[src/rtl/spi_crossbar_arb_pkg.sv]
// Shared types and constants for the SPI crossbar arbiter: FSM state encoding
// and the levels driven onto the physical bus while it is parked.
package spi_crossbar_arb_pkg;

    typedef enum logic [1:0] {
        ST_CONN  = 2'd0,
        ST_DRAIN = 2'd1,
        ST_GUARD = 2'd2
    } state_e;

    localparam logic PARK_SS   = 1'b1;
    localparam logic PARK_MOSI = 1'b0;
    localparam logic PARK_MISO = 1'b0;

    localparam int GUARD_CNT_W = 8;

endpackage

[src/rtl/spi_crossbar_arb_mux.sv]
// Combinational PORTS:1 SPI mux (mosi/sck/ss) and 1:PORTS miso demux.
// When park is high the bus sits at its idle levels and no port sees miso.
module spi_crossbar_arb_mux
    import spi_crossbar_arb_pkg::*;
#(
    parameter int PORTS    = 2,
    parameter int SEL_W    = 1,
    parameter bit SCK_IDLE = 1'b0
) (
    input  logic             park,
    input  logic [SEL_W-1:0] sel,
    input  logic [PORTS-1:0] mosi_ports,
    input  logic [PORTS-1:0] sck_ports,
    input  logic [PORTS-1:0] ss_ports,
    input  logic             miso,
    output logic             mosi,
    output logic             sck,
    output logic             ss,
    output logic [PORTS-1:0] miso_ports
);

    always_comb begin
        mosi       = PARK_MOSI;
        sck        = SCK_IDLE;
        ss         = PARK_SS;
        miso_ports = {PORTS{PARK_MISO}};
        if (!park) begin
            // Compare against each legal index so an unused select code never indexes past PORTS.
            for (int i = 0; i < PORTS; i++) begin
                if (sel == SEL_W'(i)) begin
                    mosi          = mosi_ports[i];
                    sck           = sck_ports[i];
                    ss            = ss_ports[i];
                    miso_ports[i] = miso;
                end
            end
        end
    end

endmodule

[src/rtl/spi_crossbar_arb.sv]
// Glitch-safe SPI crossbar: switches between same-clock masters only once the bus is idle,
// then parks the bus for GUARD_CYCLES. Optional drain timeout under SPI_CROSSBAR_TIMEOUT_EN.
//
// state    | meaning
// ---------+-------------------------------------------------------------
// ST_CONN  | bus follows port cur_sel; switch requests accepted
// ST_DRAIN | still on cur_sel; waiting for its ss to be high (idle)
// ST_GUARD | bus parked; counting down before connecting the pending port
module spi_crossbar_arb
    import spi_crossbar_arb_pkg::*;
#(
    parameter int PORTS          = 2,
    parameter int GUARD_CYCLES   = 4,
    parameter bit SCK_IDLE       = 1'b0,
    parameter int TIMEOUT_CYCLES = 65535,
    localparam int SEL_W         = $clog2(PORTS)
) (
    input  logic             clk,
    input  logic             rst,
    input  logic [SEL_W-1:0] req_sel,
    input  logic             req_valid,
    output logic             req_ready,
    output logic [SEL_W-1:0] cur_sel,
    output logic             connected,
    output logic [PORTS-1:0] grant,
    output logic             mosi,
    output logic             sck,
    output logic             ss,
    input  logic             miso,
    input  logic [PORTS-1:0] mosi_ports,
    input  logic [PORTS-1:0] sck_ports,
    input  logic [PORTS-1:0] ss_ports,
    output logic [PORTS-1:0] miso_ports,
    output logic             timeout_err
);

    localparam logic [SEL_W:0] PORTS_LIM = (SEL_W+1)'(PORTS);

    state_e                 state_q, state_d;
    logic [SEL_W-1:0]       cur_sel_q, cur_sel_d;
    logic [SEL_W-1:0]       pend_q, pend_d;
    logic [GUARD_CNT_W-1:0] cnt_q, cnt_d;
    logic                   park;
    logic                   req_ok;
    logic                   tmo_hit;

    assign park      = (state_q == ST_GUARD);
    assign connected = !park;
    assign req_ready = (state_q == ST_CONN);
    assign cur_sel   = cur_sel_q;

    // Out-of-range and same-port requests are ignored without leaving ST_CONN.
    assign req_ok = req_valid && req_ready && ({1'b0, req_sel} < PORTS_LIM) && (req_sel != cur_sel_q);

    spi_crossbar_arb_mux #(
        .PORTS    (PORTS),
        .SEL_W    (SEL_W),
        .SCK_IDLE (SCK_IDLE)
    ) u_mux (
        .park       (park),
        .sel        (cur_sel_q),
        .mosi_ports (mosi_ports),
        .sck_ports  (sck_ports),
        .ss_ports   (ss_ports),
        .miso       (miso),
        .mosi       (mosi),
        .sck        (sck),
        .ss         (ss),
        .miso_ports (miso_ports)
    );

    always_comb begin
        grant = '0;
        for (int i = 0; i < PORTS; i++) begin
            grant[i] = connected && (cur_sel_q == SEL_W'(i));
        end
    end

    always_comb begin
        state_d   = state_q;
        cur_sel_d = cur_sel_q;
        pend_d    = pend_q;
        cnt_d     = cnt_q;
        unique case (state_q)
            ST_CONN: begin
                if (req_ok) begin
                    pend_d  = req_sel;
                    state_d = ST_DRAIN;
                end
            end
            ST_DRAIN: begin
                // Bus is unparked here, so the muxed ss is the selected port's ss.
                if (ss || tmo_hit) begin
                    cnt_d   = GUARD_CNT_W'(GUARD_CYCLES - 1);
                    state_d = ST_GUARD;
                end
            end
            ST_GUARD: begin
                if (cnt_q == '0) begin
                    cur_sel_d = pend_q;
                    state_d   = ST_CONN;
                end else begin
                    cnt_d = cnt_q - GUARD_CNT_W'(1);
                end
            end
            default: state_d = ST_CONN;
        endcase
    end

    always_ff @(posedge clk) begin
        if (rst) begin
            state_q   <= ST_CONN;
            cur_sel_q <= '0;
            pend_q    <= '0;
            cnt_q     <= '0;
        end else begin
            state_q   <= state_d;
            cur_sel_q <= cur_sel_d;
            pend_q    <= pend_d;
            cnt_q     <= cnt_d;
        end
    end

`ifdef SPI_CROSSBAR_TIMEOUT_EN
    localparam int TMO_W = $clog2(TIMEOUT_CYCLES + 1);

    logic [TMO_W-1:0] tmo_q, tmo_d;
    logic             err_q, err_d;

    // Down-counter reloaded while connected; expires after TIMEOUT_CYCLES busy drain cycles.
    always_comb begin
        tmo_d   = tmo_q;
        err_d   = err_q;
        tmo_hit = 1'b0;
        if (state_q == ST_CONN) begin
            tmo_d = TMO_W'(TIMEOUT_CYCLES - 1);
        end else if (state_q == ST_DRAIN && !ss) begin
            if (tmo_q == '0) begin
                tmo_hit = 1'b1;
                err_d   = 1'b1;
            end else begin
                tmo_d = tmo_q - TMO_W'(1);
            end
        end
    end

    always_ff @(posedge clk) begin
        if (rst) begin
            tmo_q <= TMO_W'(TIMEOUT_CYCLES - 1);
            err_q <= 1'b0;
        end else begin
            tmo_q <= tmo_d;
            err_q <= err_d;
        end
    end

    assign timeout_err = err_q;
`else
    assign tmo_hit     = 1'b0;
    assign timeout_err = 1'b0;
`endif

endmodule
[config.mk]
export PLATFORM = ihp-sg13g2
export DESIGN_NAME = spi_crossbar_arb
export DESIGN_NICKNAME = d
export VERILOG_FILES = /design/src/rtl/spi_crossbar_arb_pkg.sv /design/src/rtl/spi_crossbar_arb_mux.sv /design/src/rtl/spi_crossbar_arb.sv
export SDC_FILE = /design/constraint.sdc
export NUM_CORES = 1
export LEC_CHECK = 0
export CAP_MARGIN = 20
export CORE_AREA = 18 18 81 84
export CTS_CLUSTER_SIZE = 4
export DETAILED_ROUTE_END_ITERATION = 10
export DIE_AREA = 0 0 99 102
export DONT_BUFFER_PORTS = 1
export GPL_TIMING_DRIVEN = 0
export PLACE_DENSITY = 0.46
export SLEW_MARGIN = 5
export SYNTH_ARGS = -nofsm -noshare
export SYNTH_HDL_FRONTEND = slang
export SYNTH_HIERARCHICAL = 1
export SYNTH_SLANG_ARGS = --single-unit
[constraint.sdc]
create_clock -name clk -period 2.9 [get_ports clk]
set_input_delay 0.435 -clock clk [delete_from_list [all_inputs] [get_ports clk]]
set_output_delay 0.435 -clock clk [all_outputs]
set_load 0.01 [all_outputs]
Yosys cells after proc, flatten, opt, wreduce, memory -nomap -nowiden. Index checks and enable logic that the tools add are counted.

Flip-flop bits (word level): 12. Input port bits: 11. Output and inout bits: 11. Word-level logic and storage cells: 41.

$add $sub $neg: 1. Equal/unequal tests: 7. Multiplexer cells: 16. Bitwise gates (word level): 1. Reductions and logical operators: 12.

Operators with widths (number): $mux W8 (2); $pmux W8 S2 (1); $logic_not A8 Y1 (1); $mux W1 (8); $mux W2 (4); $sub A8 B1 Y8 const B (1); $ne A2 B2 Y1 const B (3); $pmux W2 S3 (1); $reduce_and A3 Y1 (2); $logic_and A1 B1 Y1 (4); $reduce_and A2 Y1 (2); $eq A2 B1 Y1 const B (1); $eq A2 B2 Y1 const B (1); $logic_not A2 Y1 (1); $ne A2 B1 Y1 const B (1); $reduce_bool A2 Y1 (1); $logic_not A1 Y1 (1); $ne A1 B1 Y1 (1); $not A1 Y1 (1).

Logic depth before layout (Yosys ltp). Gate-level depths: netlist of the first run.

Depth in word-level cells: 5. Depth in mapped cells: 7. Mapped depth without buffers: 7.

Modules after synthesis. The synthesis of the first run kept the hierarchy.

Modules (own cells, without submodules): spi_crossbar_arb (times used 1, cells an instance 80, area each 1231.9 sq um, sequential area each 587.9 sq um); spi_crossbar_arb_mux (times used 1, cells an instance 11, area each 105.2 sq um, sequential area each 0.0 sq um).

Worst setup path before layout of the first run. OpenSTA, ideal clock, no wires.

Path kind: input to register. Start: in ss_ports[0]. End: reg cnt_q[5]. Library setup time: 0.118 ns. Arrival time: 1.146 ns. Data required time: 2.782 ns. Path slack: 1.635 ns. Stages on the path: 6. Buffers on the path: 0. Cell sequence: mux2_1 or2_1 nand3b_1 nor2b_1 and2_1 mux2_1.

Word-level cells in the longest chain between the ends: 4.

RTL lines: start, declared (line spi_crossbar_arb.sv:32) `input logic [PORTS-1:0] ss_ports,`; $mux W1 (line spi_crossbar_arb_mux.sv:30) `if (sel == SEL_W'(i)) begin`; $mux W1 (line spi_crossbar_arb_mux.sv:27) `if (!park) begin`; net ss (line spi_crossbar_arb.sv:28) `output logic ss,`; $ne A2 B2 Y1 (no line); $reduce_and A3 Y1 (no line); end signal, assigned (line spi_crossbar_arb.sv:120) `cnt_q <= cnt_d;`; end, declared (line spi_crossbar_arb.sv:42) `logic [GUARD_CNT_W-1:0] cnt_q, cnt_d;`.

The timed path passes the listed nets, and every way through them passes these cells. A chain may end at the register's enable or synchronous reset.

Worst setup path in the final report of the first run.
Start: reg state_q[0]. End: out miso_ports[0].

Word-level cells in the longest chain between the ends: 2.

RTL lines: start, declared (line spi_crossbar_arb.sv:39) `state_e state_q, state_d;`; start signal, assigned (line spi_crossbar_arb.sv:117) `state_q <= state_d;`; $eq A2 B2 Y1 (line spi_crossbar_arb.sv:47) `assign park = (state_q == ST_GUARD);`; net park (line spi_crossbar_arb.sv:43) `logic park;`; $mux W2 (line spi_crossbar_arb_mux.sv:27); end, declared (line spi_crossbar_arb.sv:33) `output logic [PORTS-1:0] miso_ports,`.

The timed path passes the listed nets, and every way through them passes these cells.

==> results.md, run 1 <==
* Hold Crit Depth at 2
* Post-CTS resize count at 0
* Ports at 22
* Total wire length at roughly 2500 um
* Fin crit share at 52.17%
* Synth Register Bits at 12
* Top-area cell type share of the netlist area at between 40% and 50%
* Taps Inserted at 0
* Leak pwr at roughly 160 nW
* Rows at 17
* Worst skew pair latency at 0.17 ns
* Metal3 GRT Util at 6.280%
* Slew Limit Fails at 0
* Max FO, Critical Path at 8
* Vias in the first global route at roughly 660
* Finished Core Util at between 30% and 40%
* Worst reg2reg path depth at 7
* Metal4 Use GR at 0%
* Post-CTS Hold Buffers at 0
* Root Driver: buf_2
* Cell Area, Synth at about 1300 um^2
* Synthesized instance count at 91
* Max Fclk at approximately 660 MHz
* Sequential fraction of the synthesis area at around 44%
* CTS tree: built
* Grt ovf at 0
* Metal2 Track Usage GR at 8.275%
* Critical path launch point type: flip-flop
* Pwr Density at 210.3 nW/um^2
* Drt first pass iters at 3
* DP Wirelength at between 1500 and 2000 um
* Tot GR Track Use at approximately 3.6%
* Final GP Congestion at roughly 0.45
* Number of hold violations in the final report at 0
* DRT iter0 DRCs at 25
* Count of clock tree sinks at 12
* Clock skew at about 0.0043 ns
* Reg-to-Reg End: cnt_q[6]$_SDFFE_PP0P_
* Critical path arrival at 1.08 ns
* WS Path Type: flip-flop to output pin
* # diodes at 0
* Crit. End Element: output pin
* Post-DR vias/cell at around 5.7
* Area Growth Syn to Fin at 10.18%
* Num CTS Buffers at 3
* Main synth FF type: dfrbpq_1
* Final net count at approximately 120
* Yosys Warn Count at 4
* Fin crit period at ~1.5 ns
* Busiest grt layer: Metal2
* Max Buffers Root-to-Sink at 2
* Initial Util at between 30% and 40%
* Post-DRT Antenna Nets at 0
* Post-CTS setup buffer count at 0
* Share of cells above drive strength 1 at approximately 7.3%
* PortBufs at 0
* Worst slew pin tran at 0.2860 ns
* Number of remaining DRC errors at 0
* Via count at around 620
* Outcome: finished clean
* Pin count of the biggest net entering global routing at 9
* H-tree depth at 1
* Maximum Capacitance Violations at 0
* Maximum vdd ir drop at around 0.7 mV
* Max-fanout violation count at 0
* RSZ-0062 raised after global routing: no
* Global-route wire length before repair at between 3000 and 4000 um
* Area after DPL at about 1400 um^2
* Tightest Hold Check Type: flip-flop to flip-flop
* Reg-to-reg setup timing slack at between 1 and 1.5 ns
* Top cells by area, synth: dfrbpq_1 44%, a21oi_1 5.4%, nand3_1 5.4%
* Yosys cell types at 28
* WL/cell at about 22 um
* Initial antenna violation count at 0
* Mean post-synth cell area at ~15 um^2
* Final instance area at 1473 um^2
* Die height at slightly above 100 um
* Final setup fails at 0
* Worst EP required at approximately 2.5 ns
* Min-Delay Endpoint: cnt_q[7]$_SDFFE_PP0P_
* Worst r2r src: cur_sel$_SDFFE_PP0P_
* Setup_tns at 0 ns
* Die area at 10100 um^2
* Worst-path clk slew at 0.07 ns
* Hold_sp: cnt_q[7]$_SDFFE_PP0P_
* Max-slew headroom at 88.59%
* Core area at roughly 4000 um^2
* Die Wd at 99 um
* Cell taking the most area after synthesis: dfrbpq_1
-- critical path: stages (launching register included) --
cell and delay, ns:
dfrbpq_1 0.25, nand2b_2 0.17, inv_2 0.06, buf_1 0.15
nor2b_1 0.10, nor2b_1 0.17
-- kinds of logic after synthesis --
family	Yosys count	synth area share [%]
AOI/OAI and AO/OA	16	11.66
and+or+nand+nor	48	33.38
muxes	3	4.071
buffers and inverters	8	3.664
other	2	1.086
xor gates and xnor gates	2	2.171
DFF	12	43.97
-- synth_stat cells, types with 2 or more instances --
master	instances
dfrbpq_1	12
nand2_1	5
nand2b_1	4
nor2_1	9
o21ai_1	4
a21oi_1	8
inv_1	5
nor3_1	2
a22oi_1	3
buf_1	2
nand3_1	8
mux2_1	3
nand3b_1	2
and2_1	3
nor2b_1	5
nand4_1	2
nor4_1	2
or2_1	2
-- layer usage --
metal | routed length, um | share of wire, % | vias up
Metal1 | - | - | 347
Metal2 | 1180 | 48 | 274
Metal3 | 1270 | 52 | 0
Metal4 | 0 | 0 | 0
Metal5 | 0 | 0 | -
-- report_power, final --
| group | internal (mW) | total, mW | switching (mW) |
|---|---|---|---|
| Combinational | 0.00980 | 0.0253 | 0.0155 |
| Clock | 0.0208 | 0.0548 | 0.0338 |
| Sequential | 0.227 | 0.230 | 0.00306 |
-- layout by cell type, fill, tap and decap left out, types with 5 or more instances in the layout --
cell and instances:
inv_1 5, nand2_1 5, tiehi 12, dfrbpq_1 12, nor2_1 9, a21oi_1 8
nand3_1 8, nor2b_1 5, buf_1 6
-- metrics by stage --
stage                     hold slack, ns  setup slack, ns  power [mW]  cells
after floorplan                   0.2678            1.635      0.2541    102
after global placement            0.2882            1.411      0.2590    102
after detailed placement          0.2884            1.386      0.2596    106
after CTS                         0.3079            1.354      0.3129    109
after global routing              0.3345            1.216      0.3215    109
final                             0.3036            1.387      0.3098    109
-- area by class of cell --
cell class / instances / area, um^2
tie: 13 / 94.35
timing repair buffer: 4 / 29.03
inverter: 6 / 34.47
clock buffer: 3 / 27.22
sequential: 12 / 587.9
fill: 282 / 2537
multi-input combinational: 69 / 685.8
buffer: 2 / 14.52
-- registers in the layout, indices dropped and copies added, names as in the netlist --
register	cells
pend_q	1
cnt_q	8
cur_sel	1
state_q	2
-- how the worst max path moves through the flow --
| stage | start | end | slack (ns) |
|---|---|---|---|
| after global routing | cur_sel$_SDFFE_PP0P_ | cnt_q[6]$_SDFFE_PP0P_ | 1.22 |
| after detailed placement | cur_sel$_SDFFE_PP0P_ | cnt_q[6]$_SDFFE_PP0P_ | 1.39 |
| after global placement | state_q[0]$_SDFFE_PP0P_ | cnt_q[5]$_SDFFE_PP0P_ | 1.41 |
| after CTS | cur_sel$_SDFFE_PP0P_ | cnt_q[6]$_SDFFE_PP0P_ | 1.35 |
| final | state_q[0]$_SDFFE_PP0P_ | miso_ports[0] | 1.39 |
| after floorplan | ss_ports[0] | cnt_q[5]$_SDFFE_PP0P_ | 1.64 |
No activity file was read; power rests on OpenSTA's default activity.
==> inputs of run 2 (changes only) <==
==> constraint.sdc (replaced) <==
create_clock -name clk -period 1.4 [get_ports clk]
set_input_delay 0.21 -clock clk [delete_from_list [all_inputs] [get_ports clk]]
set_output_delay 0.21 -clock clk [all_outputs]
set_load 0.01 [all_outputs]
==> results.md, run 2 (synthesis gave the netlist of run 1 again) <==
* Outcome: finished clean
* DRT iter0 DRCs at 21 (-16%)
* Largest regs: cnt_q: 8 flops, state_q: 2 flops
* Maximum vdd ir drop at 1.560 mV (+120%)
* Fin crit period at ~1.3 ns
* Crit-path cells: nand2b_2, inv_2, buf_1, nor2b_1, nor2b_1
* Worst-path clk slew at 0.07 ns (about the same)
* CTS tree: built
* Pin count of the biggest net entering global routing at 9 (unchanged)
* Max Buffers Root-to-Sink at 2 (unchanged)
* Crit-path leading delay family: simple AND/OR/NAND/NOR gates
* Die area at 10100 um^2 (unchanged)
* Hold_sp: req_sel
* Critical path arrival at 1.08 ns (about the same)
* RSZ-0062 raised after global routing: no
* Num CTS Buffers at 3 (unchanged)
* Metal3 routed WL at 1275 um (+0.39%)
* Seq pwr share at 73.9% (-0.2 points)
* Worst r2r src: state_q[0]$_SDFFE_PP0P_
* DP Wirelength at 1966 um (unchanged)
* Largest Register: cnt_q
* Final setup fails at 0 (unchanged)
* Most common cell after layout, fill and taps aside: tiehi
* Die Wd at 99 um (unchanged)
* Routed wl Metal4 at 0 um (unchanged)
* Count of clock tree sinks at 12 (unchanged)
* Maximum Capacitance Violations at 0 (unchanged)
* Cell at the slowest stage of the critical path: dfrbpq_1
* Reg-to-reg setup timing slack at 0.14 ns (-1.27 ns)
* Taps Inserted at 0 (unchanged)
* Die height at 102 um (unchanged)
* Worst reg2reg path depth at 7 (unchanged)
* Post-CTS Hold Buffers at 0 (unchanged)
* Leak pwr at 156.7 nW (-1.2%)
* Vias in the first global route at 665 (+0.30%)
* H-tree depth at 1 (unchanged)
* Final instance count without filler cells at 111 (+1.8%)
* Final setup margin at 0.1052 ns (-1.282 ns)
* Max FO, Critical Path at 8 (unchanged)
* Ports at 22 (unchanged)
* WS Path Type: flip-flop to output pin
* Comb power frac at 8.5% (+0.3 points)
* # diodes at 0 (unchanged)
* Crit. End Element: output pin
* Hold Crit Depth at 2 (unchanged)
* Critical path launch point type: flip-flop
* Psw at 109.4 uW (+110%)
* Sw frac at 16.98% (+0.056 points)
* Global-route wire length before repair at 4024 um (+0.90%)
* P_int at 534.8 uW (+110%)
* Setup Slack @ Placement at -0.1141 ns (-1.500 ns)
* Total wire length at 2489 um (+1.6%)
* Worst EP required at 1.19 ns (-1.28 ns)
* Core area at 4010 um^2 (unchanged)
* Fin crit share at ~92%
* Share of cells above drive strength 1 at 11.71% (+4.4 points)
* Final net count at 124 (+1.6%)
* Metal2 WL at 1214 um (+2.9%)
* Max-slew headroom at 88.59% (about the same)
* WL/cell at 22.42 um (-0.28%)
* Commonest non-fill, non-tap cells in the layout: 12 x tiehi, 10 x dfrbpq_1, 9 x nor2_1, 8 x nand3_1, 8 x a21oi_1
* Pwr Density at 428.4 nW/um^2 (+100%)
* Setup_tns at 0 ns (unchanged)
* Number of remaining DRC errors at 0 (unchanged)
* Number of hold violations in the final report at 0 (unchanged)
* Finished Core Util at 37.51% (+0.77 points)
* Final instance area at 1504 um^2 (+2.1%)
* Cell mode on critical path: nor2b_1
* Rows at 17 (unchanged)
* CP Buf/Inv Count at 2 (unchanged)
* Clock skew at 0.004568 ns (+0.0002724 ns)
* Placed Instances at 106 (unchanged)
* Reg-to-Reg End: cnt_q[6]$_SDFFE_PP0P_
* Max Fclk at approximately 770 MHz
* Initial Util at 33.35% (unchanged)
* Via count at 634 (+2.1%)
* Tot GR Track Use at 3.630% (+0.031 points)
* Area Growth Syn to Fin at 12.48%
* Final GP Congestion at 0.4485 (unchanged)
* Tightest Hold Check Type: input pin to flip-flop
* Root Driver: buf_2
* Worst slew pin tran at 0.2861 ns (+0.00008464 ns)
* Slew Limit Fails at 0 (unchanged)
* Worst skew pair latency at 0.17 ns (about the same)
* Initial antenna violation count at 0 (unchanged)
* Max reg flops at 8 (unchanged)
* Min-Delay Endpoint: pend_q$_SDFFE_PP0P_
* Area after DPL at 1446 um^2 (unchanged)
* Post-DR vias/cell at 5.712 (+0.25%)
* Max-fanout violation count at 0 (unchanged)
* Critical Path Max Stage Delay at 0.26 ns (about the same)
* Post-DRT Antenna Nets at 0 (unchanged)
* Drt first pass iters at 3 (unchanged)
* Clock share of power at 17.6% (about the same)
* Grt ovf at 0 (unchanged)
* PortBufs at 0 (unchanged)
run 2: what timing repair did:
| action | CTS | global route |
|---|---|---|
| gates resized for setup | 2 | 4 |
| setup endpoints to repair | 5 | 7 |
| setup buffers | 0 | 2 |
run 2: cell type report:
type / count / area, um^2
plain buffers: 2 / 14.52
inverters: 6 / 34.47
flip-flops and latches: 12 / 591.5
tie cells: 13 / 94.35
clock buffers: 3 / 27.22
fillers: 282 / 2506
repair buffers: 6 / 50.80
multi-input cells: 69 / 691.3
run 2: worst max path at each step:
stage                       endpoint  cells past startpoint                    start  slack, ns
3_3_place_gp   cnt_q[5]$_SDFFE_PP0P_                      7  state_q[0]$_SDFFE_PP0P_      -0.09
3_5_place_dp   cnt_q[6]$_SDFFE_PP0P_                      7     cur_sel$_SDFFE_PP0P_      -0.11
4_1_cts        cnt_q[6]$_SDFFE_PP0P_                      7     cur_sel$_SDFFE_PP0P_      0.005
5_1_grt                miso_ports[0]                      5  state_q[0]$_SDFFE_PP0P_     0.0006
6_report               miso_ports[0]                      5  state_q[0]$_SDFFE_PP0P_       0.11
2_1_floorplan  cnt_q[5]$_SDFFE_PP0P_                      6     cur_sel$_SDFFE_PP0P_       0.17
run 2: per-layer routing:
layer	part of all wire, %	global-route usage [%]	vias up
Metal5	0	0	-
Metal4	0	0	0
Metal3	51	6.243	0
Metal2	49	8.463	283
Metal1	-	-	351
run 2: per-stage QoR:
stage / power, mW / hold WS, ns
after floorplan: 0.5263 / 0.2678
after global placement: 0.5365 / 0.2882
after detailed placement: 0.5377 / 0.2884
after CTS: 0.6486 / 0.1393
after global routing: 0.6685 / 0.1468
final: 0.6444 / 0.1530
run 2: worst reg2reg max path: cells and delay by family, from the launching register on:
kind	cells	stage delay, ns
compound gates	1	0.08
buf+inv	1	0.06
simple gates	5	0.73
flops	1	0.26
run 2: power by group through the flow:
stage,logic [mW],registers (mW),clock network (mW)
final,0.0546,0.476,0.113
after global routing,0.0622,0.475,0.131
after CTS,0.0530,0.475,0.121
after detailed placement,0.0523,0.485,0
after global placement,0.0508,0.486,0
after floorplan,0.0425,0.484,0
